$ cat config.mk
export PLATFORM = ihp-sg13g2
export DESIGN_NAME = node_packet_sink
export DESIGN_NICKNAME = d
export VERILOG_FILES = /design/src/rtl/noc_flit_pkg.sv /design/src/rtl/sink_desc_fifo.sv /design/src/rtl/node_packet_sink.sv
export SDC_FILE = /design/constraint.sdc
export NUM_CORES = 1
export LEC_CHECK = 0
export ABC_AREA = 1
export BUFFER_PORTS_ARGS = -buffer_cell sg13g2_buf_2
export CORE_UTILIZATION = 40
export CTS_CLUSTER_SIZE = 8
export DETAILED_ROUTE_END_ITERATION = 16
export GPL_TIMING_DRIVEN = 0
export PLACE_DENSITY = 0.6
export SYNTH_ARGS = -nofsm -noshare
export SYNTH_HDL_FRONTEND = slang
export SYNTH_SLANG_ARGS = --single-unit
$ cat constraint.sdc
create_clock -name clk -period 2 [get_ports clk]
set_input_delay 0.3 -clock clk [delete_from_list [all_inputs] [get_ports clk]]
set_output_delay 0.3 -clock clk [all_outputs]
set_load 0.05 [all_outputs]
$ cat src/rtl/noc_flit_pkg.sv
// Shared flit definitions for the NoC node endpoints: type encodings, per-VC
// framing states and field-extraction helpers parameterized by the mesh field width R.
package noc_flit_pkg;

  localparam int MSG_BITS = 12;
  localparam int FLIT_MAX = 64;

  localparam logic [1:0] ID_ILLEGAL = 2'b00;
  localparam logic [1:0] ID_HEAD    = 2'b01;
  localparam logic [1:0] ID_BODY    = 2'b10;
  localparam logic [1:0] ID_TAIL    = 2'b11;

  typedef enum logic [1:0] {
    ILLEGAL = ID_ILLEGAL,
    HEAD    = ID_HEAD,
    BODY    = ID_BODY,
    TAIL    = ID_TAIL
  } flit_type_e;

  typedef enum logic {
    IDLE,
    IN_PKT
  } vc_state_e;

  // Flits of any width up to FLIT_MAX are zero-extended into this container.
  typedef logic [FLIT_MAX-1:0] flit_word_t;

  function automatic int isqrt(input int n);
    int s;
    s = 0;
    for (int i = 0; i <= n; i++) begin
      if (i * i <= n) s = i;
    end
    return s;
  endfunction

  function automatic logic [31:0] get_field(input flit_word_t f, input int lsb, input int r);
    flit_word_t mask;
    mask = (flit_word_t'(1) << r) - flit_word_t'(1);
    return 32'((f >> lsb) & mask);
  endfunction

  function automatic flit_type_e get_type(input flit_word_t f, input int dw, input int id_bits);
    return flit_type_e'(2'(f >> (dw - id_bits)));
  endfunction

  // Node index is row-major: DIM*Y + X.
  function automatic logic [31:0] get_src(input flit_word_t f, input int r, input int dim);
    return 32'(dim) * get_field(f, 2 * r, r) + get_field(f, 3 * r, r);
  endfunction

  function automatic logic [31:0] get_dst(input flit_word_t f, input int r, input int dim);
    return 32'(dim) * get_field(f, r, r) + get_field(f, 0, r);
  endfunction

  function automatic logic [MSG_BITS-1:0] get_msg(input flit_word_t f, input int r);
    return MSG_BITS'(f >> (4 * r));
  endfunction

endpackage

$ cat src/rtl/sink_desc_fifo.sv
// Generic synchronous first-word-fall-through FIFO with registered full/empty flags.
module sink_desc_fifo #(
  parameter int WIDTH = 8,
  parameter int DEPTH = 8
) (
  input  logic                       clk,
  input  logic                       rst,
  input  logic                       push,
  input  logic [WIDTH-1:0]           push_data,
  input  logic                       pop,
  output logic [WIDTH-1:0]           pop_data,
  output logic                       full,
  output logic                       empty,
  output logic [$clog2(DEPTH):0]     count
);

  localparam int AW = $clog2(DEPTH);

  logic [WIDTH-1:0] mem [DEPTH];
  logic [AW-1:0]    wr_ptr, rd_ptr;
  logic [AW:0]      count_q, count_d;
  logic             full_q, empty_q;
  logic             do_push, do_pop;

  assign do_push  = push & !full_q;
  assign do_pop   = pop & !empty_q;
  assign pop_data = mem[rd_ptr];
  assign full     = full_q;
  assign empty    = empty_q;
  assign count    = count_q;

  always_comb begin
    case ({do_push, do_pop})
      2'b10:   count_d = count_q + 1'b1;
      2'b01:   count_d = count_q - 1'b1;
      default: count_d = count_q;
    endcase
  end

  // NOTE: state registers use non-blocking assignments so every flop samples pre-edge values.
  always_ff @(posedge clk) begin
    if (rst) begin
      wr_ptr  <= '0;
      rd_ptr  <= '0;
      count_q <= '0;
      full_q  <= 1'b0;
      empty_q <= 1'b1;
    end else begin
      if (do_push) wr_ptr <= wr_ptr + 1'b1;
      if (do_pop)  rd_ptr <= rd_ptr + 1'b1;
      count_q <= count_d;
      full_q  <= (count_d == (AW + 1)'(DEPTH));
      empty_q <= (count_d == '0);
    end
  end

  // NOTE: storage is deliberately not reset; empty_q guards every read of stale entries.
  always_ff @(posedge clk) begin
    if (do_push) mem[wr_ptr] <= push_data;
  end

endmodule

$ cat src/rtl/node_packet_sink.sv
// NoC ejection endpoint: per-VC head/body/tail framing, packet/flit/error counters and a
// descriptor queue. Define SINK_DEST_CHECK_EN to reject heads not addressed to NODE_ID.
module node_packet_sink
  import noc_flit_pkg::*;
#(
  parameter int N                = 16,
  parameter int NODE_ID          = 0,
  parameter int DATA_WIDTH       = 32,
  parameter int VC               = 4,
  parameter int IDENTIFIER_BITS  = 2,
  parameter int FLITS_PER_PACKET = 16,
  parameter int DESC_DEPTH       = 8,
  parameter int CYCLE_WIDTH      = 32
) (
  input  logic                                clk,
  input  logic                                rst,
  input  logic [DATA_WIDTH-1:0]               data_in,
  input  logic                                valid_in,
  output logic                                ready_in,
  input  logic [$clog2(VC)-1:0]               vc_sel,
  output logic                                desc_valid,
  input  logic                                desc_ready,
  output logic [$clog2(VC)-1:0]               desc_vc,
  output logic [$clog2(N)-1:0]                desc_src,
  output logic [MSG_BITS-1:0]                 desc_msg,
  output logic [$clog2(FLITS_PER_PACKET):0]   desc_len,
  output logic [CYCLE_WIDTH-1:0]              desc_time,
  output logic [31:0]                         pkt_count,
  output logic [31:0]                         flit_count,
  output logic [31:0]                         err_count,
  output logic [VC-1:0]                       err_vc
);

  localparam int DIM  = isqrt(N);
  localparam int R    = $clog2(DIM);
  localparam int VCW  = $clog2(VC);
  localparam int SRCW = $clog2(N);
  localparam int LENW = $clog2(FLITS_PER_PACKET) + 1;

  typedef struct packed {
    logic [VCW-1:0]         vc;
    logic [SRCW-1:0]        src;
    logic [MSG_BITS-1:0]    msg;
    logic [LENW-1:0]        len;
    logic [CYCLE_WIDTH-1:0] stamp;
  } desc_t;

  vc_state_e             state_q [VC];
  vc_state_e             state_d [VC];
  logic [LENW-1:0]       len_q   [VC];
  logic [LENW-1:0]       len_d   [VC];
  logic [SRCW-1:0]       src_q   [VC];
  logic [SRCW-1:0]       src_d   [VC];
  logic [MSG_BITS-1:0]   msg_q   [VC];
  logic [MSG_BITS-1:0]   msg_d   [VC];

  flit_type_e            ftype;
  logic [SRCW-1:0]       flit_src;
  logic [MSG_BITS-1:0]   flit_msg;
  logic                  dest_ok;
  logic                  accept, push, err;
  logic                  fifo_full, fifo_empty;
  logic [CYCLE_WIDTH-1:0] cycle_cnt;
  desc_t                 push_desc, pop_desc;

  assign ready_in = !fifo_full;
  assign accept   = valid_in & ready_in;

  assign ftype    = get_type(flit_word_t'(data_in), DATA_WIDTH, IDENTIFIER_BITS);
  assign flit_src = SRCW'(get_src(flit_word_t'(data_in), R, DIM));
  assign flit_msg = get_msg(flit_word_t'(data_in), R);

`ifdef SINK_DEST_CHECK_EN
  assign dest_ok = (get_dst(flit_word_t'(data_in), R, DIM) == 32'(NODE_ID));
`else
  assign dest_ok = 1'b1;
`endif

  // NOTE: every combinational output gets a default first so no path can infer a latch.
  always_comb begin
    state_d = state_q;
    len_d   = len_q;
    src_d   = src_q;
    msg_d   = msg_q;
    push    = 1'b0;
    err     = 1'b0;
    if (accept) begin
      case (ftype)
        HEAD: begin
          if (!dest_ok) begin
            err              = 1'b1;
            state_d[vc_sel]  = IDLE;
          end else begin
            // A head inside a packet abandons the old one and restarts framing.
            err              = (state_q[vc_sel] == IN_PKT);
            state_d[vc_sel]  = IN_PKT;
            len_d[vc_sel]    = LENW'(1);
            src_d[vc_sel]    = flit_src;
            msg_d[vc_sel]    = flit_msg;
          end
        end
        BODY: begin
          if (state_q[vc_sel] == IDLE) begin
            err = 1'b1;
          end else if (len_q[vc_sel] == LENW'(FLITS_PER_PACKET)) begin
            err             = 1'b1;
            state_d[vc_sel] = IDLE;
          end else begin
            len_d[vc_sel]   = len_q[vc_sel] + LENW'(1);
          end
        end
        TAIL: begin
          if (state_q[vc_sel] == IDLE) begin
            err = 1'b1;
          end else if (len_q[vc_sel] == LENW'(FLITS_PER_PACKET)) begin
            err             = 1'b1;
            state_d[vc_sel] = IDLE;
          end else begin
            push            = 1'b1;
            state_d[vc_sel] = IDLE;
          end
        end
        default: err = 1'b1;
      endcase
    end
  end

  always_ff @(posedge clk) begin
    if (rst) begin
      for (int i = 0; i < VC; i++) begin
        state_q[i] <= IDLE;
        len_q[i]   <= '0;
        src_q[i]   <= '0;
        msg_q[i]   <= '0;
      end
    end else begin
      state_q <= state_d;
      len_q   <= len_d;
      src_q   <= src_d;
      msg_q   <= msg_d;
    end
  end

  always_ff @(posedge clk) begin
    if (rst) begin
      cycle_cnt  <= '0;
      pkt_count  <= '0;
      flit_count <= '0;
      err_count  <= '0;
      err_vc     <= '0;
    end else begin
      cycle_cnt <= cycle_cnt + 1'b1;
      if (push)   pkt_count  <= pkt_count + 32'd1;
      if (accept) flit_count <= flit_count + 32'd1;
      if (err) begin
        err_count      <= err_count + 32'd1;
        err_vc[vc_sel] <= 1'b1;
      end
    end
  end

  assign push_desc = '{
    vc:    vc_sel,
    src:   src_q[vc_sel],
    msg:   msg_q[vc_sel],
    len:   len_q[vc_sel] + LENW'(1),
    stamp: cycle_cnt
  };

  sink_desc_fifo #(
    .WIDTH ($bits(desc_t)),
    .DEPTH (DESC_DEPTH)
  ) u_desc_fifo (
    .clk       (clk),
    .rst       (rst),
    .push      (push),
    .push_data (push_desc),
    .pop       (desc_ready),
    .pop_data  (pop_desc),
    .full      (fifo_full),
    .empty     (fifo_empty),
    .count     ()
  );

  assign desc_valid = !fifo_empty;
  assign desc_vc    = pop_desc.vc;
  assign desc_src   = pop_desc.src;
  assign desc_msg   = pop_desc.msg;
  assign desc_len   = pop_desc.len;
  assign desc_time  = pop_desc.stamp;

endmodule
Word level (Yosys, flattened, before mapping)
Memories as Yosys holds them, arrays and structs flattened. A register that Yosys moved wholly into a read port is not among the register bits.
Index checks and enable logic that the tools add are counted.
{"block": "op_classes", "addsub": 10, "n_lt_le_gt_ge": 4, "eq_ne": 11, "mux": 45, "bitwise": 11, "n_reduce_logical": 11}
{"op": "32-bit by 1-bit adder with 32-bit output (second input constant)", "count": 4}
{"op": "48-bit bitwise mux", "count": 1}
{"op": "20-bit two-way mux", "count": 2}
{"op": "20-bit one-hot mux with 2 select lines", "count": 1}
{"op": "12-bit two-way mux", "count": 3}
{"op": "12-bit binary-select mux with 2-bit select", "count": 1}
{"op": "12-bit demux with 2-bit select", "count": 1}
{"op": "4-bit two-way mux", "count": 6}
{"op": "20-bit bitwise mux", "count": 1}
{"op": "16-bit bitwise AND", "count": 1}
{"op": "16-bit bitwise mux", "count": 1}
{"op": "16-bit inverter", "count": 1}
{"op": "5-bit two-way mux", "count": 3}
{"op": "1-bit two-way mux", "count": 13}
{"op": "4-bit OR", "count": 3}
{"op": "4-bit one-hot mux with 3 select lines", "count": 1}
{"op": "5-bit binary-select mux with 2-bit select", "count": 1}
{"op": "5-bit demux with 2-bit select", "count": 1}
{"op": "4-bit binary-select mux with 2-bit select", "count": 1}
{"op": "4-bit demux with 2-bit select", "count": 1}
{"op": "2-bit != test (second input constant)", "count": 4}
{"op": "4-bit one-hot mux with 2 select lines", "count": 1}
{"op": "3-bit by 1-bit adder with 3-bit output (second input constant)", "count": 2}
{"op": "2-bit == test (second input constant)", "count": 3}
{"op": "other kinds (28)", "count": 35}
{"block": "word_totals", "regBits": 232, "ramBits": 440, "input_bits": 38, "out_inout_bits": 157, "mem_count": 1}
{"name": "u_desc_fifo.mem", "words": 8, "width": 55, "read_ports": 1, "rd_clocked_by_memory_dff": 1, "wr": 1, "line_no": "sink_desc_fifo.sv:19", "rtl": "logic [WIDTH-1:0] mem [DEPTH];"}

Depth between registers and ports, before layout
Gate-level depths: netlist of run 1.
{"block": "depth", "ltp_word": 13, "depth_mapped": 26, "mapped_depth_nobuf": 24}

By module
A second synthesis of run 1 with hierarchy kept.
{"block": "unflattened", "cells_unflattened": 3609, "hier_area_um2": 57903.4}
{"module": "sink_desc_fifo", "instances": 1, "cells_per_inst": 2362, "area_per_inst_um2": 38830.0, "seq_area_each_um2": 22289.9}
{"module": "node_packet_sink", "instances": 1, "cells_per_inst": 1247, "area_per_inst_um2": 19073.4, "seq_area_each_um2": 10777.5}

Least setup slack after synthesis of run 1
No wires, ideal clock.
{"block": "synth_timing", "path_type": "input port to flip-flop", "from": "in vc_sel[0]", "to": "reg err_count[29]", "arrival_ns": 2.018, "setup_slack_ns": -0.140, "cell_stages": 20, "path_buffers": 4, "cell_sequence": "buf_8 > inv_4 > nor2_2 > buf_8 > a22oi_1 > nand2_1 > buf_4 > nor2_1 > nand2_2 > nand2_1 > nand2_2 > nor3_2 > nand4_1 > nor3_2 > nand4_1 > buf_2 > nor3_2 > nand2_1 > xor2_1 > nor2_1"}
{"block": "synth_via", "elab_chain_cells": 9, "elab_cells_between_ends": 12, "classes_between": "1 x eq/ne; 10 x mux; 1 x bitwise"}
{"element": "start: declaration", "line_no": "node_packet_sink.sv:20", "rtl": "input logic [$clog2(VC)-1:0] vc_sel,"}
{"element": "2-bit inverter with 3-bit output (implied by the code) *"}
{"element": "5-bit binary-select mux with 2-bit select", "line_no": "node_packet_sink.sv:105, node_packet_sink.sv:115"}
{"element": "5-bit two-way mux (implied by the code) (2 in a row)", "line_no": "node_packet_sink.sv:105, node_packet_sink.sv:115"}
{"element": "5-bit == test", "line_no": "node_packet_sink.sv:105, node_packet_sink.sv:115"}
{"element": "1-bit two-way mux", "line_no": "node_packet_sink.sv:105, node_packet_sink.sv:115"}
{"element": "1-bit two-way mux", "line_no": "node_packet_sink.sv:113", "rtl": "if (state_q[vc_sel] == IDLE) begin"}
{"element": "1-bit one-hot mux with 2 select lines *", "line_no": "node_packet_sink.sv:88", "rtl": "case (ftype)"}
{"element": "1-bit two-way mux *", "line_no": "node_packet_sink.sv:87", "rtl": "if (accept) begin"}
{"element": "end signal: assignment", "line_no": "node_packet_sink.sv:156", "rtl": "err_count <= err_count + 32'd1;"}
{"element": "end: declaration", "line_no": "node_packet_sink.sv:30", "rtl": "output logic [31:0] err_count,"}
Mark *: on every way between the ends. The rest lies on a longest branch, timed or not. The select of a mux whose other input is x is not followed.
A chain may end at the register's enable or synchronous reset.

Worst setup path after layout of run 1
{"block": "layout_timing", "from": "reg cycle_cnt[0]", "to": "reg cycle_cnt[10]"}
{"block": "layout_via", "elab_chain_cells": 1}
{"element": "start: declaration", "line_no": "node_packet_sink.sv:63", "rtl": "logic [CYCLE_WIDTH-1:0] cycle_cnt;"}
{"element": "start signal: assignment", "line_no": "node_packet_sink.sv:152", "rtl": "cycle_cnt <= cycle_cnt + 1'b1;"}
{"element": "32-bit by 1-bit adder with 32-bit output", "line_no": "node_packet_sink.sv:152"}
No other way between the ends.

==> flow_summary.ini, run 1 <==
[status]
outcome = complete, but fails checks
violations = fanout limit, setup timing

[critical_path]
worst_path_most_repeated_cell = buf_1
slowest_stage = dfrbpq_1
critPathKind = reg2reg
critical_path.max_fanout = 2
slowest_delay_ns = 0.18
ff2ff_path_depth = 35
end_kind = register
crit_required_ns = 2.21
arrival_ns = 3.02
worst_setup_path_start_kind = register

[detailed_routing]
drc = 0
route.metal3.wl_mm = 67.7
drt_iter0_drc = 1751
metal2_length_mm = 75.0
ant_nets = 0
routedWlPerCell_um = 29.4
wl_mm = 149
vias = 28500
avgViaCountPerCell = 5.64
detailroute.wirelength.metal4_mm = 5.92
firstDrtPassIters = 5

[timing]
final_hold_viol_count = 0
worst_pin_slew_ns = 0.414
final.setup.worst_slack_ns = -0.814
min_period_ns = 2.81
rsz0062_at_grt = true
slew_viol_final = 0
holdWs_ns = 0.115
slew_headroom_pct = 83.5
fmax_mhz = 355
finalSetupViolCount = 74
fin_worst_skew_ns = 0.0135
final.setup.tns_ns = -12.57
fin_crit_sh_pct = 141
drv_fanout = 1

[floorplanning]
core_mm2 = 0.142
io_pins = 195
die_w_um = 414
initial_utilization_pct = 40.6
fp-row-count = 99
n_tap_cell = 0
die_h_um = 414
die-area_mm2 = 0.172

[global_routing]
track_usage_pct = 10.9
grt_pass1_vias = 28300
grt_pass1_wl_mm = 214
antenna_found_initial = 0
grt_max_degree = 17
grt-ovfl-total = 0

[hold_path]
hold_path_depth = 2
min_path_type = in2reg

[synthesis]
syn_area_mm2 = 0.0575
syn_avg_cell_area_um2 = 15.8
yosys_warnings = 1
yosysTopAreaCell = dfrbpq_1
synth_top_area_share_pct = 57.5
synth-seq-cells = 675
netlist_top_cells_area = dfrbpq_1 (58%), o21ai_1 (12%), nand2_1 (6.7%)
ys_seq_area_share_pct = 57.5
ys_types = 36
syn_inst = 3638

[clock_network]
cts_made_buffers = 102
numClockSinks = 675
cts_root_buf = buf_16
clk_pin_slew_ns = 0.03
cts_tree = built
clk_latency_ns = 0.35
postCtsHoldBufs = 0
h-tree-depth = 4
clk_path_buf_depth = 3

[final_layout]
nets = 5087
stdcell_area_mm2 = 0.0776
mostFrequentLayoutCells = o21ai_1 (743), tiehi (675), dfrbpq_1 (662)
final_util_pct = 54.8
syn2layout_area_growth_pct = 35.0
antenna_cells = 0
final_common_cell = o21ai_1
layout-drive-gt1-share_pct = 16.1

[pwr]
power_density_mw_per_mm2 = 424
leakagePower_nw = 4530
ir_drop_v = 0.0252
p_total_w = 0.0329

[placed_design]
gp_congestion = 0.520
dp_hpwl_mm = 113
numPortBuffers = 177
place_area_mm2 = 0.0658

[run]
maxCapViolCount = 0
-- synthesized netlist by cell type, drive strengths merged --
library cell,instances
buf,273
nand4,18
o21ai,743
nand3,18
a221oi,1
nor2b,25
and3,14
inv,390
dfrbpq,675
xor2,4
nor3,139
or2,1
and2,4
nand2,556
a22oi,73
xnor2,4
tiehi,1
nand2b,26
nor4,5
nor2,321
a21oi,311
mux2,34
nand3b,2
-- cell type report --
cell class | instances | area [µm²]
flip-flops and latches | 675 | 33100
fillers | 7749 | 64100
clock buffers | 114 | 5170
plain buffers | 260 | 2910
repair buffers | 646 | 8580
multi-input cells | 2299 | 20600
tie cells | 675 | 4900
inverters | 390 | 2300
-- worst max-delay path, delay by kind of cell (launching register included) --
kind / cells / cell delay, ns
flops: 1 / 0.18
simple gates: 11 / 0.81
buf+inv: 24 / 1.67
-- report_power, final --
| part | internal, W | total (W) | switching [W] |
|---|---|---|---|
| Clock | 0.00827 | 0.0125 | 0.00425 |
| Combinational | 0.000616 | 0.00197 | 0.00135 |
| Sequential | 0.0184 | 0.0184 | 0.0000622 |
| Total | 0.0273 | 0.0329 | 0.00566 |
-- final timing paths --
check                                           from                                  to  slack (ns)
setup reg to reg             cycle_cnt[0]$_SDFF_PP0_            cycle_cnt[10]$_SDFF_PP0_       -0.81
hold / removal                           data_in[31]             state_q[2]$_SDFFE_PP0P_        0.11
setup / recovery             cycle_cnt[0]$_SDFF_PP0_            cycle_cnt[10]$_SDFF_PP0_       -0.81
hold reg to reg   u_desc_fifo.rd_ptr[2]$_SDFFE_PP0P_  u_desc_fifo.rd_ptr[2]$_SDFFE_PP0P_        0.28
-- through the flow --
| stage | std cells | setup slack [ns] |
|---|---|---|
| finish | 5059 | -0.814 |
| CTS | 5013 | -0.427 |
| global route | 5059 | -0.975 |
| detailed placement | 4719 | -1.70 |
| floorplan | 4312 | -0.112 |
| global placement | 4489 | -1.30 |
-- logic make-up (layout without fill, tap and decap cells) --
family | count (synthesis) | after routing | share of synthesized area [%]
other | 1 | 675 | 0.0126
multiplexers | 34 | 34 | 1.07
buffers and inverters | 663 | 1410 | 7.50
AND/OR/NAND/NOR | 1129 | 1129 | 15.6
flip-flops | 675 | 675 | 57.5
XOR/XNOR | 8 | 8 | 0.202
AO/OA/AOI/OAI | 1128 | 1128 | 18.1
-- state kept, by name, indices dropped and copies added, names as in the netlist, 4 cells and up, named ones only --
name / flops
len_q: 20
err_count: 32
u_desc_fifo.count: 4
flit_count: 32
err_vc: 4
msg_q: 48
src_q: 16
pkt_count: 32
u_desc_fifo.mem: 440
cycle_cnt: 32
state_q: 4
-- per-layer routing --
layer,track usage (%),vias to the layer above,share of wire [%]
Metal1,-,14700,-
Metal5,0,-,0.052
Metal3,18.3,747,46
Metal2,25.7,13100,50
Metal4,0.418,10,4.0
-- timing repair --
item                                    CTS  global route
setup buffers                           189           119
pin swaps                               100            98
endpoints found under the setup margin  555           516
gates resized for setup                 539           277
No activity file was read; power rests on OpenSTA's default activity.
==> run 2, diff against run 1 <==
--- a/config.mk
+++ b/config.mk
@@ -7,11 +7,11 @@
 export LEC_CHECK = 0
 export ABC_AREA = 1
 export BUFFER_PORTS_ARGS = -buffer_cell sg13g2_buf_2
-export CORE_UTILIZATION = 40
+export CORE_UTILIZATION = 54
 export CTS_CLUSTER_SIZE = 8
 export DETAILED_ROUTE_END_ITERATION = 16
 export GPL_TIMING_DRIVEN = 0
-export PLACE_DENSITY = 0.6
+export PLACE_DENSITY = 0.78
 export SYNTH_ARGS = -nofsm -noshare
 export SYNTH_HDL_FRONTEND = slang
 export SYNTH_SLANG_ARGS = --single-unit
==> flow_summary.ini, run 2 (synthesized netlist as in run 1, its figures left out) <==
[status]
outcome = complete, but fails checks
violations = fanout limit, setup timing

[detailed_routing]
detailroute.wirelength.metal4_mm = 9.33
ant_nets = 0
firstDrtPassIters = 5
routedWlPerCell_um = 28.5
vias = 29000
route.metal3.wl_mm = 63.8
metal2_length_mm = 67.6
drt_iter0_drc = 2076
wl_mm = 141
drc = 0
avgViaCountPerCell = 5.87

[critical_path]
ff2ff_path_depth = 25
critPathKind = reg2reg
critical_path.max_fanout = 8
critPathCapture = cycle_cnt[29]$_SDFF_PP0_
r2r-start = cycle_cnt[0]$_SDFF_PP0_
crit_required_ns = 2.21
r2r_slack_ns = -0.44
crit_start = cycle_cnt[0]$_SDFF_PP0_
arrival_ns = 2.65
end_kind = register
worst_setup_path_start_kind = register
r2r_end = cycle_cnt[29]$_SDFF_PP0_

[global_routing]
antenna_found_initial = 0
grt_pass1_vias = 28400
track_usage_pct = 13.6
grt_max_degree = 17
grt-ovfl-total = 0
grt_pass1_wl_mm = 207

[clock_network]
clk_pin_slew_ns = 0.02
cts_made_buffers = 102
clk_latency_ns = 0.35
clk_path_buf_depth = 3
numClockSinks = 675
h-tree-depth = 4
cts_root_buf = buf_16
cts_tree = built

[placed_design]
gp_congestion = 0.544
numPortBuffers = 177
placed_cells = 4719
place_ws_ns = -1.49
dp_hpwl_mm = 106

[timing]
holdWs_ns = 0.110
drv_fanout = 1
worst_pin_slew_ns = 0.324
final_hold_viol_count = 0
final.setup.tns_ns = -10.47
rsz0062_at_grt = true
fin_crit_sh_pct = 122
final.setup.worst_slack_ns = -0.439
slew_viol_final = 0
finalSetupViolCount = 95
fin_worst_skew_ns = 0.0223
fmax_mhz = 410
slew_headroom_pct = 87.1
min_period_ns = 2.44

[floorplanning]
initial_utilization_pct = 54.9
n_tap_cell = 0
io_pins = 195
die_h_um = 361
fp-row-count = 85
die-area_mm2 = 0.131
core_mm2 = 0.105
die_w_um = 361

[final_layout]
nets = 4975
stdcell_count = 4947
fill_cells = 4634
largest_reg_flops = 440
reg_top3 = u_desc_fifo.mem x440, msg_q x48
final_common_cell = o21ai_1
top_register = u_desc_fifo.mem
antenna_cells = 0
syn2layout_area_growth_pct = 29.4
mostFrequentLayoutCells = o21ai_1 (743), tiehi (675), dfrbpq_1 (664)
layout-drive-gt1-share_pct = 13.8

[pwr]
ir_drop_v = 0.0232
leakagePower_nw = 2430
power_density_mw_per_mm2 = 440

[hold_path]
min_path_type = in2reg

[run]
maxCapViolCount = 0
-- run 2: cell count changes in the layout (fill, tap and decap cells not counted), moves of 6 or more --
cell     delta
buf_1      -43
buf_2       +8
nor3_2     -11
buf_16     -34
buf_8      -51
nor3_1     +11
a21oi_1    +25
buf_4       +8
a21oi_2    -25
mux2_2      -6
mux2_1      +6
-- run 2: final cells by class --
class / count / area [µm²] / share of cell area (%)
buffer: 269 / 2680 / 3.60
tie: 675 / 4900 / 6.58
clock buffer: 114 / 5170 / 6.95
inverter: 390 / 2250 / 3.02
timing repair buffer: 525 / 5950 / 8.00
sequential: 675 / 33100 / 44.5
multi-input combinational: 2299 / 20400 / 27.4
-- run 2: repair_timing --
action / in CTS / in global routing
gates resized for setup: 387 / 129
setup endpoints to repair: 542 / 483
hold buffers: 0 / 0
pin swaps: 51 / 56
setup buffers: 45 / 84
-- run 2: power by group --
part           internal [W]  switching (W)
clock               0.00826        0.00415
combinational      0.000555        0.00130
sequential           0.0184      0.0000646
total                0.0272        0.00552
-- run 2: through the flow --
stage | utilization, % | area (µm²) | total power [W]
final | 71.1 | 74400 | 0.0327
after global placement | 61.2 | 64100 | 0.0201
after detailed placement | 62.8 | 65800 | 0.0202
after global routing | 71.1 | 74400 | 0.0334
after CTS | 69.9 | 73200 | 0.0326
after floorplan | - | 62500 | 0.0196
-- run 2: worst min path at each step --
stage	start	end	slack, ns	cells past startpoint
5_1_grt	data_in[31]	state_q[2]$_SDFFE_PP0P_	0.05	2
3_3_place_gp	err_vc[1]$_SDFFE_PP0P_	err_vc[1]$_SDFFE_PP0P_	0.27	2
6_report	data_in[31]	state_q[2]$_SDFFE_PP0P_	0.11	2
2_1_floorplan	u_desc_fifo.rd_ptr[2]$_SDFFE_PP0P_	register	0.26	1
3_5_place_dp	err_vc[0]$_SDFFE_PP0P_	err_vc[0]$_SDFFE_PP0P_	0.27	2
4_1_cts	data_in[31]	state_q[2]$_SDFFE_PP0P_	0.06	2
-- run 2: critical path: stages, from the launching register on --
cell      delay, ns
dfrbpq_1       0.19
buf_8          0.09
nand2_2        0.06
nor2_2         0.08
nand2_2        0.07
nor2_2         0.07
nand2_2        0.07
nor2_2         0.08
nand2_2        0.06
nor2_2         0.08
nand2_2        0.07
nor2_2         0.06
buf_2          0.09
nand2_2        0.06
nor2_2         0.07
nand2_2        0.07
nor2_2         0.11
nand2_2        0.08
nor4_2         0.15
nand3_1        0.13
buf_4          0.11
nor3_2         0.12
buf_8          0.11
buf_16         0.07
nand3_1        0.09
a21oi_2        0.08
-- run 2: layer usage --
metal	vias to the layer above	share of wire [%]	track usage [%]
Metal5	-	0.050	0
Metal4	14	6.6	0.887
Metal3	1234	45	22.4
Metal2	13300	48	32.1
Metal1	14500	-	-
==> run 3, diff against run 2 <==
--- a/config.mk
+++ b/config.mk
@@ -7,11 +7,11 @@
 export LEC_CHECK = 0
 export ABC_AREA = 1
 export BUFFER_PORTS_ARGS = -buffer_cell sg13g2_buf_2
-export CORE_UTILIZATION = 54
+export CORE_UTILIZATION = 65
 export CTS_CLUSTER_SIZE = 8
 export DETAILED_ROUTE_END_ITERATION = 16
 export GPL_TIMING_DRIVEN = 0
-export PLACE_DENSITY = 0.78
+export PLACE_DENSITY = 0.88
 export SYNTH_ARGS = -nofsm -noshare
 export SYNTH_HDL_FRONTEND = slang
 export SYNTH_SLANG_ARGS = --single-unit
==> constraint.sdc (replaced) <==
create_clock -name clk -period 3.1 [get_ports clk]
set_input_delay 0.465 -clock clk [delete_from_list [all_inputs] [get_ports clk]]
set_output_delay 0.465 -clock clk [all_outputs]
set_load 0.05 [all_outputs]
==> flow_summary.ini, run 3 (synthesized netlist as in run 1, its figures left out) <==
[pwr]
ir_drop_v = 0.00497
power_density_mw_per_mm2 = 296
leakagePower_nw = 1540

[placed_design]
dp_hpwl_mm = 105
numPortBuffers = 177
gp_congestion = 0.525
place_area_mm2 = 0.0657

[critical_path]
worst_setup_path_start_kind = input port
cp_cell_sequence = buf_8 > inv_8 > nor2_1 > buf_4 > a22oi_1 > nand2_1 > buf_4 > buf_1 > nor2_1 > nand2_2 > nand2_2 > buf_8 > inv_4 > nand2_1 > inv_1 > nand3_1 > buf_1 > buf_1 > buf_1 > buf_1 > buf_1 > nand2_1 > o21ai_1
arrival_ns = 3.15
worst_path_most_repeated_cell = buf_1
critPathKind = in2reg
slowest_delay_ns = 0.31
slowest_stage = buf_1
critical_path.max_fanout = 8
end_kind = register
crit_required_ns = 3.31

[floorplanning]
core_mm2 = 0.0876
die-area_mm2 = 0.111
initial_utilization_pct = 65.6
io_pins = 195
die_w_um = 332
die_h_um = 332
fp-row-count = 78
n_tap_cell = 0

[detailed_routing]
vias = 29600
wl_mm = 139
firstDrtPassIters = 5
metal2_length_mm = 67.6
detailroute.wirelength.metal4_mm = 12.6
routedWlPerCell_um = 28.7
route.metal3.wl_mm = 58.0
ant_nets = 0
drc = 0
avgViaCountPerCell = 6.12
drt_iter0_drc = 2453
highest_layer = Metal5

[timing]
fmax_mhz = 340
worst_pin_slew_ns = 0.371
final_hold_viol_count = 0
fin_crit_sh_pct = 94.9
finalSetupViolCount = 0
slew_headroom_pct = 85.2
fin_worst_skew_ns = 0.0135
slew_viol_final = 0
drv_fanout = 1
min_period_ns = 2.94
holdWs_ns = 0.285

[status]
violations = fanout limit
outcome = complete, but fails checks

[final_layout]
final_common_cell = o21ai_1
layout-drive-gt1-share_pct = 8.25
largest_reg_flops = 440
antenna_cells = 0
top_register = u_desc_fifo.mem
mostFrequentLayoutCells = o21ai_1 (743), dfrbpq_1 (675), tiehi (675)
nets = 4864
reg_top3 = u_desc_fifo.mem x440, msg_q x48
final_util_pct = 80.9
syn2layout_area_growth_pct = 23.3
stdcell_area_mm2 = 0.0709

[clock_network]
clk_latency_ns = 0.34
cts_made_buffers = 102
numClockSinks = 675
clk_pin_slew_ns = 0.02
clk_path_buf_depth = 3
h-tree-depth = 4
cts_root_buf = buf_16
postCtsHoldBufs = 0
cts_tree = built

[hold_path]
min_path_type = reg2reg

[run]
maxCapViolCount = 0

[global_routing]
track_usage_pct = 16.0
grt-ovfl-total = 0
grt_pass1_vias = 28300
grt_pass1_wl_mm = 207
antenna_found_initial = 0
grt_max_degree = 17
[run 3: cell type report]
cell class	count	area [µm²]
tie	675	4900
inverter	390	2190
clock buffer	114	5170
timing repair buffer	410	3330
sequential	675	33100
multi-input combinational	2299	20100
fill	3235	16700
buffer	273	2130
[run 3: repair_timing]
| item | CTS | global route |
|---|---|---|
| gates resized for setup | 6 | 4 |
| pin swaps | 0 | 1 |
| setup buffers | 0 | 3 |
| endpoints found under the setup margin | 194 | 198 |
[run 3: critical path: cells and delay by family]
family / cells / cell delay (ns)
AOI/OAI and AO/OA: 2 / 0.17
buffers and inverters: 13 / 1.77
and+or+nand+nor: 8 / 0.73
[run 3: per-stage QoR]
stage          instances  TNS [ns]  power, W  setup WS, ns
2_1_floorplan       4312         0    0.0127         0.795
3_3_place_gp        4489     -1.32    0.0129       -0.0821
3_5_place_dp        4719    -83.13    0.0130        -0.507
4_1_cts             4833         0    0.0209       0.00961
5_1_grt             4836   -0.0137    0.0213       -0.0137
6_report            4836         0    0.0210         0.158
[run 3: worst paths after layout]
path / to / from / slack (ns) / cells past startpoint
worst max-delay path: u_desc_fifo.mem[5][16]$_DFFE_PP_ / vc_sel[1] / 0.16 / 23
worst min-delay path: u_desc_fifo.mem[4][48]$_DFFE_PP_ / u_desc_fifo.mem[4][48]$_DFFE_PP_ / 0.29 / 2
worst max register to register: cycle_cnt[29]$_SDFF_PP0_ / cycle_cnt[1]$_SDFF_PP0_ / 0.31 / 24
worst min register to register: u_desc_fifo.mem[4][48]$_DFFE_PP_ / u_desc_fifo.mem[4][48]$_DFFE_PP_ / 0.29 / 2
[run 3: power by group]
| part | total [W] | internal [W] | switching, W |
|---|---|---|---|
| Combinational | 0.00111 | 0.000281 | 0.000831 |
| Sequential | 0.0119 | 0.0118 | 0.0000367 |
| Clock | 0.00796 | 0.00533 | 0.00263 |
[run 3: metal layers]
metal	track usage (%)	vias to the layer above
Metal1	-	14300
Metal2	40.1	13600
Metal3	24.0	1709
Metal4	1.56	38
Metal5	0.0585	-
